`config.mk`:
```
export PLATFORM = ihp-sg13g2
export DESIGN_NAME = crossbar_multicast
export DESIGN_NICKNAME = d
export VERILOG_FILES = /design/src/rtl/crossbar_multicast.sv
export SDC_FILE = /design/constraint.sdc
export NUM_CORES = 1
export LEC_CHECK = 0
export BUFFER_PORTS_ARGS = -buffer_cell sg13g2_buf_2
export CORE_MARGIN = 20
export CORE_UTILIZATION = 55
export DETAILED_ROUTE_END_ITERATION = 8
export PLACE_DENSITY = 0.81
export SLEW_MARGIN = 0
export SYNTH_ARGS = -nofsm -noshare
export SYNTH_HDL_FRONTEND = slang
export SYNTH_SLANG_ARGS = --single-unit
```
`constraint.sdc`:
```
create_clock -name clk -period 1.89 [get_ports clk]
set_input_delay 0.378 -clock clk [delete_from_list [all_inputs] [get_ports clk]]
set_output_delay 0.378 -clock clk [all_outputs]
set_load 0.02 [all_outputs]
```
`src/rtl/crossbar_multicast.sv`:
```
// Multicast crossbar: per-output select/enable with one output register stage.
// Route maps change only after all output registers have drained.
//
// Ports:
//   clk, reset   : clock and synchronous active-high reset
//   recv_*       : N_INPUTS val/rdy input channels (channel 0 in the top slice)
//   send_*       : N_OUTPUTS val/rdy output channels (channel 0 in the top slice)
//   control*     : val/rdy route-map port, one {en, sel} field per output
module crossbar_multicast #(
  parameter int BIT_WIDTH         = 32,
  parameter int N_INPUTS          = 4,
  parameter int N_OUTPUTS         = 4,
  parameter int SEL_W             = $clog2(N_INPUTS),
  parameter int CONTROL_BIT_WIDTH = N_OUTPUTS*(SEL_W+1)
) (
  input  logic                           clk,
  input  logic                           reset,
  input  logic [N_INPUTS*BIT_WIDTH-1:0]  recv_msg,
  input  logic [0:N_INPUTS-1]            recv_val,
  output logic [0:N_INPUTS-1]            recv_rdy,
  output logic [N_OUTPUTS*BIT_WIDTH-1:0] send_msg,
  output logic [0:N_OUTPUTS-1]           send_val,
  input  logic [0:N_OUTPUTS-1]           send_rdy,
  input  logic [CONTROL_BIT_WIDTH-1:0]   control,
  input  logic                           control_val,
  output logic                           control_rdy
);

  localparam int FW = SEL_W + 1;

  logic [CONTROL_BIT_WIDTH-1:0] map_q;
  logic [0:N_OUTPUTS-1]         full_q;
  logic [BIT_WIDTH-1:0]         data_q   [N_OUTPUTS];

  logic [SEL_W-1:0]             sel      [N_OUTPUTS];
  logic [0:N_OUTPUTS-1]         live;
  logic [0:N_OUTPUTS-1]         can_acc;
  logic [0:N_OUTPUTS-1]         load;
  logic [BIT_WIDTH-1:0]         load_msg [N_OUTPUTS];
  logic [BIT_WIDTH-1:0]         in_msg   [N_INPUTS];
  logic [0:N_INPUTS-1]          used;
  logic [0:N_INPUTS-1]          blocked;
  logic [0:N_INPUTS-1]          fire;

  always_comb begin
    for (int j = 0; j < N_OUTPUTS; j++) begin
      sel[j]     = map_q[CONTROL_BIT_WIDTH-2-j*FW -: SEL_W];
      // out-of-range selects behave as a disabled output
      live[j]    = map_q[CONTROL_BIT_WIDTH-1-j*FW] &&
                   (32'(sel[j]) < 32'(N_INPUTS));
      can_acc[j] = !full_q[j] || send_rdy[j];
    end
  end

  always_comb begin
    for (int i = 0; i < N_INPUTS; i++)
      in_msg[i] = recv_msg[(N_INPUTS-1-i)*BIT_WIDTH +: BIT_WIDTH];
  end

  // An input is ready only if every branch of its fork can accept,
  // so a multicast either lands everywhere or nowhere.
  always_comb begin
    used    = '0;
    blocked = '0;
    for (int i = 0; i < N_INPUTS; i++) begin
      for (int j = 0; j < N_OUTPUTS; j++) begin
        if (live[j] && sel[j] == SEL_W'(i)) begin
          used[i] = 1'b1;
          if (!can_acc[j]) blocked[i] = 1'b1;
        end
      end
    end
    recv_rdy = used & ~blocked & {N_INPUTS{!control_val}};
    fire     = recv_val & recv_rdy;
  end

  always_comb begin
    for (int j = 0; j < N_OUTPUTS; j++) begin
      load[j]     = 1'b0;
      load_msg[j] = '0;
      for (int i = 0; i < N_INPUTS; i++) begin
        if (live[j] && sel[j] == SEL_W'(i) && fire[i]) begin
          load[j]     = 1'b1;
          load_msg[j] = in_msg[i];
        end
      end
    end
  end

  always_comb begin
    send_msg = '0;
    for (int j = 0; j < N_OUTPUTS; j++)
      send_msg[(N_OUTPUTS-1-j)*BIT_WIDTH +: BIT_WIDTH] =
        full_q[j] ? data_q[j] : '0;
  end

  assign send_val    = full_q;
  assign control_rdy = ~|full_q;

  always_ff @(posedge clk) begin
    if (reset) begin
      map_q  <= '0;
      full_q <= '0;
      for (int j = 0; j < N_OUTPUTS; j++) data_q[j] <= '0;
    end else begin
      if (control_val && control_rdy) map_q <= control;
      for (int j = 0; j < N_OUTPUTS; j++) begin
        if (load[j]) begin
          full_q[j] <= 1'b1;
          data_q[j] <= load_msg[j];
        end else if (full_q[j] && send_rdy[j]) begin
          full_q[j] <= 1'b0;
        end
      end
    end
  end

endmodule

```
==> impl_metrics.csv, run 1 <==
group,metric,value,unit
timing,min_period,1.81,ns
die,boundaryPins,288,
logic_synthesis,ys_seq_area_share,40.2,%
timing,fmax,0.551,GHz
clock_network,cts-buffers-inserted,49,
timing,final.setup.worst_slack,0.0757,ns
clock_network,insertion_delay,0.38,ns
clock_network,ctsHoldBuffers,0,
die,initial_utilization,56.6,%
pwr,intPower,6970,uW
global_routing,grt-ovfl-total,0,
clock_network,numClockSinks,144,
logic_synthesis,avgSynthCellArea,14.8,um^2
die,die_h,219,um
die,core_area,0.0310,mm^2
pwr,pwr-share-seq,50.1,%
global_routing,track_usage,15.2,%
worst_setup_path,worstSetupStartpointType,"flop",
detailed_routing,post-route-drc-count,0,
logic_synthesis,synthDistinctLibCells,31,
logic_synthesis,synth_area,0.0176,mm^2
pwr,p_clk_share,43.3,%
pwr,power_switching_share,18.3,%
hold_path,holdCritPathClass,"input port to flop",
logic_synthesis,ys_seq_elements,144,
flow_run,drv_cap,0,
place,gp_congestion,0.601,
layout,n_antenna_cell,0,
timing,finalSetupViolCount,0,
clock_network,clockRootBuffer,"buf_8",
timing,rsz0062_at_grt,"no",
global_routing,grt_pass1_vias,11200,
layout,layout-drive-gt1-share,31.0,%
place,portBuffers,287,
timing,drv_fanout,1,
timing,finalHoldViolCount,0,
clock_network,clk_path_buf_depth,3,
die,die_area,0.0479,mm^2
detailed_routing,drt_iter0_drc,1262,
status,violations,"fanout limit",
timing,slew_headroom,85.0,%
timing,holdWs,0.170,ns
worst_setup_path,crit_required,2.13,ns
global_routing,grt_pass1_wl,82.8,mm
place,hpwl,44.4,mm
status,status,"finished with violations",
clock_network,htreeDepth,5,
worst_setup_path,worstSetupPathType,"flop to flop",
timing,clock-skew-final,0.00809,ns
timing,worst_pin_slew,0.377,ns
place,dp_slack,-0.0683,ns
clock_network,clk_pin_slew,0.03,ns
global_routing,grt_max_degree,17,
layout,mostFrequentLayoutCells,"buf_2, a22oi_1, and2_1",
pwr,p_leak,0.633,uW
die,num_tap_cells,0,
global_routing,antenna_found_initial,0,
detailed_routing,routedWlPerCell,32.6,um
detailed_routing,ant_nets,0,
die,rows,46,
pwr,p_comb_share,6.6,%
layout,fin_util,75.2,%
pwr,ir_drop,9.84,mV
layout,areaGrowthSynthToFinish,32.8,%
layout,final_common_cell,"buf_2",
timing,post-route-period-util,96.0,%
worst_setup_path,cp.arrival,2.06,ns
layout,fillCellCount,1474,
timing,slew_violations,0,
die,die_width,219,um
logic_synthesis,yosys_warnings,1,
worst_setup_path,end_kind,"flop",
logic_synthesis,postSynthCellCount,1190,
pwr,switchingPower,1560,uW
detailed_routing,wl,56.4,mm
clock_network,tritoncts,"built",
worst_setup_path,critPathMaxFanout,8,
detailed_routing,avgViaCountPerCell,6.61,
detailed_routing,vias,11400,
detailed_routing,drtPass1Iterations,5,
layout,final_net_count,1867,
clock_network,cts_setup_buffers,0,
pwr,p_per_area,365,mW/mm^2
[timing repair]
| item | in CTS | in global routing |
|---|---|---|
| pin swaps | 0 | 0 |
| endpoints found under the setup margin | 16 | 41 |
| resized for setup | 2 | 13 |
[worst max-delay path: stages, from the launching register on]
cell	delay, ns
dfrbpq_1	0.23
nand3b_1	0.15
nor3_2	0.07
nor4_2	0.20
and3_1	0.22
buf_1	0.25
buf_1	0.27
a22oi_1	0.10
and2_1	0.12
a21oi_2	0.07
[kinds of logic after synthesis]
logic type / share of synthesized area [%]
DFF: 40.2
and+or+nand+nor: 25.4
other: 0.0413
buffers and inverters: 6.48
AOI/OAI and AO/OA: 27.9
[Yosys cell counts, drive strengths merged]
master | number | area (um^2)
nand2 | 129 | 1150
nor4 | 13 | 207
nor2 | 6 | 43.5
and3 | 9 | 114
dfrbpq | 144 | 7050
o21ai | 7 | 63.5
a21oi | 142 | 1590
a221oi | 4 | 58.1
nor2b | 45 | 423
nand4 | 5 | 54.4
nand2b | 34 | 308
or2 | 1 | 9.07
and2 | 202 | 1830
inv | 6 | 32.7
nor3 | 10 | 105
nand3 | 10 | 90.7
nand3b | 2 | 25.4
buf | 124 | 1100
tiehi | 1 | 7.26
a21o | 34 | 432
and4 | 7 | 102
a22oi | 255 | 2770
[path summary, 6_finish.rpt]
kind | startpoint | end | slack, ns | depth (start not counted)
worst max-delay path | map_q[8]$_SDFFE_PP0P_ | data_q[1][18]$_SDFFCE_PN0P_ | 0.08 | 9
worst min-delay path | control[5] | map_q[5]$_SDFFE_PP0P_ | 0.17 | 3
worst max register to register | map_q[8]$_SDFFE_PP0P_ | data_q[1][18]$_SDFFCE_PN0P_ | 0.08 | 9
worst min register to register | data_q[0][1]$_SDFFCE_PN0P_ | data_q[0][1]$_SDFFCE_PN0P_ | 0.29 | 2
[per-layer routing]
metal / routed length, um / vias up / part of all wire (%) / track usage [%]
Metal5: 164 / - / 0.29 / 0
Metal3: 25900 / 741 / 46 / 24.5
Metal1: - / 5332 / - / -
Metal4: 4680 / 29 / 8.3 / 1.16
Metal2: 25700 / 5339 / 46 / 36.8
[power groups by stage]
stage               sequential (uW)  clock, uW  combinational, uW
floorplan                      4280          0                262
global placement               4300          0                522
detailed placement             4300          0                532
CTS                            4270       3690                536
global route                   4270       3830                601
finish                         4270       3700                560
[area by class of cell]
type                            count  area [um^2]  share of cell area, %
Tie cell                          144         1050                   4.48
Timing Repair Buffer              456         4210                   18.0
Clock inverter                     16         87.1                  0.373
Sequential cell                   144         7050                   30.2
Clock buffer                       49         1500                   6.44
Inverter                            6         32.7                  0.140
Multi-Input combinational cell    915         9420                   40.3
[flip-flops by register name, summed over array words and instances, names as in the netlist]
name and flops:
data_q 128, map_q 12, send_val 4
[metrics by stage]
step / std cells / cell area [um^2] / setup TNS [ns] / total power (uW)
2_1_floorplan: 1333 / 18600 / 0 / 4540
6_report: 1730 / 23300 / 0 / 8530
3_5_place_dp: 1665 / 21700 / -0.598 / 4840
4_1_cts: 1730 / 23300 / 0 / 8490
3_3_place_gp: 1665 / 21700 / -0.0227 / 4820
5_1_grt: 1730 / 23300 / 0 / 8710
No activity file was read; power rests on OpenSTA's default activity.
==> run 2, diff against run 1 <==
--- a/config.mk
+++ b/config.mk
@@ -7,10 +7,10 @@
 export LEC_CHECK = 0
 export BUFFER_PORTS_ARGS = -buffer_cell sg13g2_buf_2
 export CORE_MARGIN = 20
-export CORE_UTILIZATION = 55
+export CORE_UTILIZATION = 59
+export CTS_CLUSTER_SIZE = 6
 export DETAILED_ROUTE_END_ITERATION = 8
-export PLACE_DENSITY = 0.81
-export SLEW_MARGIN = 0
+export PLACE_DENSITY = 0.86
 export SYNTH_ARGS = -nofsm -noshare
 export SYNTH_HDL_FRONTEND = slang
 export SYNTH_SLANG_ARGS = --single-unit
==> constraint.sdc (replaced) <==
create_clock -name clk -period 2.3 [get_ports clk]
set_input_delay 0.46 -clock clk [delete_from_list [all_inputs] [get_ports clk]]
set_output_delay 0.46 -clock clk [all_outputs]
set_load 0.02 [all_outputs]
==> impl_metrics.csv, run 2 (synthesized netlist as in run 1, its figures left out) <==
group,metric,value,unit
status,status,"finished with violations",
status,violations,"fanout limit",
timing,slew_headroom,86.0,%
clock_network,clk_pin_slew,0.03,ns
die,die_h,213,um
global_routing,use_metal4,1.47,%
detailed_routing,routedWlPerCell,32.1,um
pwr,switchingPower,1260,uW
die,core_area,0.0287,mm^2
global_routing,grt-ovfl-total,0,
timing,clock-skew-final,0.00510,ns
layout,n_antenna_cell,0,
worst_setup_path,cp_top_family,"simple AND/OR/NAND/NOR gates",
die,die_area,0.0452,mm^2
clock_network,cts_setup_buffers,0,
layout,fillCellCount,1233,
clock_network,htreeDepth,5,
worst_setup_path,end_kind,"output pin",
pwr,p_clk_share,43.3,%
hold_path,holdCritPathClass,"input port to flop",
layout,layout-drive-gt1-share,28.2,%
die,num_tap_cells,0,
clock_network,clockRootBuffer,"buf_8",
timing,rsz0062_at_grt,"no",
timing,drv_fanout,1,
clock_network,tritoncts,"built",
pwr,intPower,5720,uW
worst_setup_path,crit_required,1.84,ns
die,boundaryPins,288,
clock_network,numClockSinks,144,
layout,mostFrequentLayoutCells,"buf_2, a22oi_1, and2_1",
worst_setup_path,critPathSlowestCell,"dfrbpq_1",
flow_run,drv_cap,0,
pwr,ir_drop,5.52,mV
worst_setup_path,worstSetupStartpointType,"flop",
place,dp_cells,1650,
detailed_routing,drt_iter0_drc,1211,
detailed_routing,ant_nets,0,
global_routing,gr-max-usage-layer,"Metal2",
worst_setup_path,critPathMaxFanout,8,
global_routing,grt_pass1_vias,11100,
layout,areaGrowthSynthToFinish,30.7,%
die,rows,44,
detailed_routing,post-route-drc-count,0,
worst_setup_path,cp.arrival,1.56,ns
clock_network,clk_path_buf_depth,3,
timing,holdWs,0.262,ns
timing,finalSetupViolCount,0,
clock_network,cts-resized-gates,0,
global_routing,metal3_usage,25.2,%
die,die_width,213,um
worst_setup_path,cp_slowest_stage_delay,0.32,ns
place,portBuffers,287,
timing,tns,0,ns
timing,finalHoldViolCount,0,
layout,multiInputGateArea,0.00938,mm^2
global_routing,track_usage,15.8,%
die,initial_utilization,61.3,%
pwr,pwr-share-seq,50.3,%
detailed_routing,drtPass1Iterations,5,
layout,final_net_count,1852,
timing,slew_violations,0,
timing,min_period,2.02,ns
detailed_routing,vias,11400,
layout,largest_register,"data_q",
detailed_routing,avgViaCountPerCell,6.65,
place,dp_slack,0.193,ns
clock_network,insertion_delay,0.37,ns
clock_network,ctsHoldBuffers,0,
layout,design_area,0.0230,mm^2
pwr,p_leak,0.514,uW
global_routing,antenna_found_initial,0,
layout,largest_reg_flops,128,
place,dpl_cell_area,0.0214,mm^2
worst_setup_path,critPathBufInv,1,
global_routing,grt_pass1_wl,81.3,mm
global_routing,grt_max_degree,17,
global_routing,metal2_usage,38.2,%
clock_network,cts-buffers-inserted,49,
timing,worst_pin_slew,0.352,ns
place,gp_congestion,0.606,
layout,final_common_cell,"buf_2",
pwr,power_switching_share,18.1,%
pwr,p_comb_share,6.4,%
layout,fin_cells,1715,
worst_setup_path,worstSetupPathType,"flop to output pin",
timing,fmax,0.495,GHz
detailed_routing,wl,55.0,mm
layout,regArea,0.00705,mm^2
worst_setup_path,critical_path.cell_chain,"nand2b_1 > nor3_1 > nor2b_1 > o21ai_1 > nor4_1 > buf_2",
place,hpwl,43.5,mm
timing,final.setup.worst_slack,0.279,ns
timing,post-route-period-util,87.9,%
pwr,p_per_area,304,mW/mm^2
## run 2: power groups by stage
stage | sequential (uW) | clock (uW) | combinational [uW]
5_1_grt | 3510 | 3130 | 482
4_1_cts | 3510 | 3010 | 429
3_3_place_gp | 3530 | 0 | 413
6_report | 3510 | 3020 | 449
3_5_place_dp | 3540 | 0 | 424
2_1_floorplan | 3520 | 0 | 215
## run 2: path summary, 6_finish.rpt
check,slack (ns),from,to,cells past startpoint
setup / recovery,0.28,send_val[0]$_SDFFE_PP0P_,recv_rdy[1],6
hold / removal,0.26,control[4],map_q[4]$_SDFFE_PP0P_,3
setup reg to reg,0.31,map_q[4]$_SDFFE_PP0P_,data_q[1][11]$_SDFFCE_PN0P_,9
hold reg to reg,0.29,data_q[0][14]$_SDFFCE_PN0P_,data_q[0][14]$_SDFFCE_PN0P_,2
## run 2: layout make-up
cell class	count	area share, %
inverter	6	0.142
sequential	144	30.7
clock buffer	49	6.55
tie	144	4.55
timing repair buffer	441	16.9
clock inverter	16	0.379
multi-input combinational	915	40.8
## run 2: worst register-to-register path: cells and delay by family (launching register included)
| family | cells | stage delay, ns |
|---|---|---|
| compound gates | 2 | 0.20 |
| buf+inv | 3 | 0.57 |
| simple gates | 4 | 0.89 |
| flops | 1 | 0.21 |
## run 2: metrics by stage
stage	total power [uW]	utilization (%)
2_1_floorplan	3730	-
4_1_cts	6950	80.2
5_1_grt	7130	80.2
3_3_place_gp	3950	74.6
3_5_place_dp	3960	74.6
6_report	6980	80.2
## run 2: per-layer routing
metal   up-vias  share of wire (%)  wire length [um]
Metal5        -               0.68               372
Metal4       34                9.0              4930
Metal3      780                 45             24800
Metal2     5286                 45             24900
Metal1     5298                  -                 -
==> run 3, diff against run 2 <==
==> constraint.sdc (replaced) <==
create_clock -name clk -period 2.3 [get_ports clk]
set_input_delay 0.69 -clock clk [delete_from_list [all_inputs] [get_ports clk]]
set_output_delay 0.69 -clock clk [all_outputs]
set_load 0.02 [all_outputs]
==> impl_metrics.csv, run 3 (synthesized netlist as in run 1, its figures left out) <==
group,metric,value,unit
status,status,"finished with violations",
status,violations,"fanout limit",
die,num_tap_cells,0,
layout,layout-drive-gt1-share,29.6,%
detailed_routing,wl_metal3,25.0,mm
detailed_routing,ant_nets,0,
timing,finalSetupViolCount,0,
layout,fin_util,81.5,%
timing,post-route-period-util,95.5,%
global_routing,grt_pass1_vias,11200,
detailed_routing,wl_metal2,25.5,mm
global_routing,grt-ovfl-total,0,
timing,worst_pin_slew,0.331,ns
clock_network,clockRootBuffer,"buf_8",
layout,largest_reg_flops,128,
worst_setup_path,startpoint,"send_val[0]$_SDFFE_PP0P_",
pwr,p_leak,0.502,uW
die,die_h,213,um
clock_network,htreeDepth,5,
worst_setup_path,cp_slowest_stage_delay,0.38,ns
timing,holdWs,0.291,ns
global_routing,antenna_found_initial,0,
place,gp_congestion,0.601,
die,die_area,0.0452,mm^2
detailed_routing,post-route-drc-count,0,
detailed_routing,routedWlPerCell,32.0,um
flow_run,drv_cap,0,
place,portBuffers,287,
global_routing,grt_pass1_wl,81.4,mm
pwr,p_per_area,300,mW/mm^2
layout,multiInputGateArea,0.00938,mm^2
die,core_area,0.0287,mm^2
detailed_routing,metal4_wirelength,4.92,mm
hold_path,holdCritPathClass,"flop to flop",
die,boundaryPins,288,
layout,final_common_cell,"buf_2",
place,hpwl,44.0,mm
worst_setup_path,r2r-start,"send_val[2]$_SDFFE_PP0P_",
layout,mostFrequentLayoutCells,"buf_2, a22oi_1, and2_1",
detailed_routing,vias,11500,
clock_network,cts-resized-gates,0,
clock_network,clk_path_buf_depth,3,
clock_network,clk_pin_slew,0.03,ns
worst_setup_path,worstSetupPathType,"flop to output pin",
timing,rsz0062_at_grt,"no",
layout,n_antenna_cell,0,
layout,design_area,0.0234,mm^2
timing,drv_fanout,1,
worst_setup_path,crit_required,1.61,ns
timing,clock-skew-final,0.00614,ns
clock_network,tritoncts,"built",
layout,fillCellCount,1185,
timing,slew_violations,0,
detailed_routing,wl,55.6,mm
detailed_routing,drt_iter0_drc,1120,
timing,fmax,0.455,GHz
die,initial_utilization,61.3,%
die,rows,44,
timing,slew_headroom,86.8,%
timing,finalHoldViolCount,0,
layout,regArea,0.00705,mm^2
clock_network,cts_setup_buffers,0,
clock_network,ctsHoldBuffers,0,
detailed_routing,drtPass1Iterations,5,
worst_setup_path,cp.arrival,1.51,ns
timing,min_period,2.20,ns
worst_setup_path,critPathMaxFanout,8,
global_routing,track_usage,15.9,%
detailed_routing,dr.max_layer_used,"Metal5",
worst_setup_path,cp_top_family,"simple AND/OR/NAND/NOR gates",
layout,final_net_count,1877,
worst_setup_path,critical_path.cell_chain,"nor2b_2 > nand3_1 > and3_1 > buf_2",
pwr,ir_drop,15.6,mV
worst_setup_path,critPathBufInv,1,
place,dpl_cell_area,0.0218,mm^2
clock_network,numClockSinks,144,
worst_setup_path,end_kind,"output pin",
clock_network,insertion_delay,0.37,ns
die,die_width,213,um
clock_network,cts-buffers-inserted,49,
global_routing,grt_max_degree,17,
worst_setup_path,worstSetupStartpointType,"flop",
layout,largest_register,"data_q",
layout,areaGrowthSynthToFinish,32.9,%
hold_path,min_from,"data_q[0][9]$_SDFFCE_PN0P_",
worst_setup_path,critPathSlowestCell,"dfrbpq_1",
detailed_routing,avgViaCountPerCell,6.59,
==> run 3: power breakdown <==
group	internal [uW]	switching, uW	total (uW)
Combinational	169	289	458
Sequential	3470	34.2	3510
Clock	2080	955	3040
==> run 3: area by class of cell <==
cell class	count	area share, %
multi-input combinational	915	40.1
sequential	144	30.2
timing repair buffer	466	18.2
clock buffer	49	6.44
tie	144	4.47
clock inverter	16	0.373
inverter	6	0.140
==> run 3: worst paths after layout <==
path	endpoint	slack, ns	cells past startpoint
setup / recovery	recv_rdy[2]	0.10	4
hold reg to reg	data_q[0][9]$_SDFFCE_PN0P_	0.29	2
setup reg to reg	data_q[0][19]$_SDFFCE_PN0P_	0.34	12
hold / removal	data_q[0][9]$_SDFFCE_PN0P_	0.29	2
==> run 3: through the flow <==
step	setup TNS [ns]	worst slack, ns	instances	power, uW
after global routing	0	0.0146	1740	7140
after floorplan	0	0.294	1333	3730
after detailed placement	-0.0101	-0.0101	1675	3970
after global placement	0	0.0960	1674	3960
final	0	0.102	1740	7000
after CTS	0	0.113	1740	6970
==> run 3: layer usage <==
layer   GRT usage (%)  vias up
Metal5              0        -
Metal4          0.947       29
Metal3           25.3      810
Metal2           39.0     5278
Metal1              -     5341
==> run 3: worst register-to-register path: cells and delay by family, from the launching register on <==
family / cells / stage delay, ns
buf+inv: 5 / 0.76
simple gates: 5 / 0.76
flops: 1 / 0.18
compound gates: 2 / 0.15
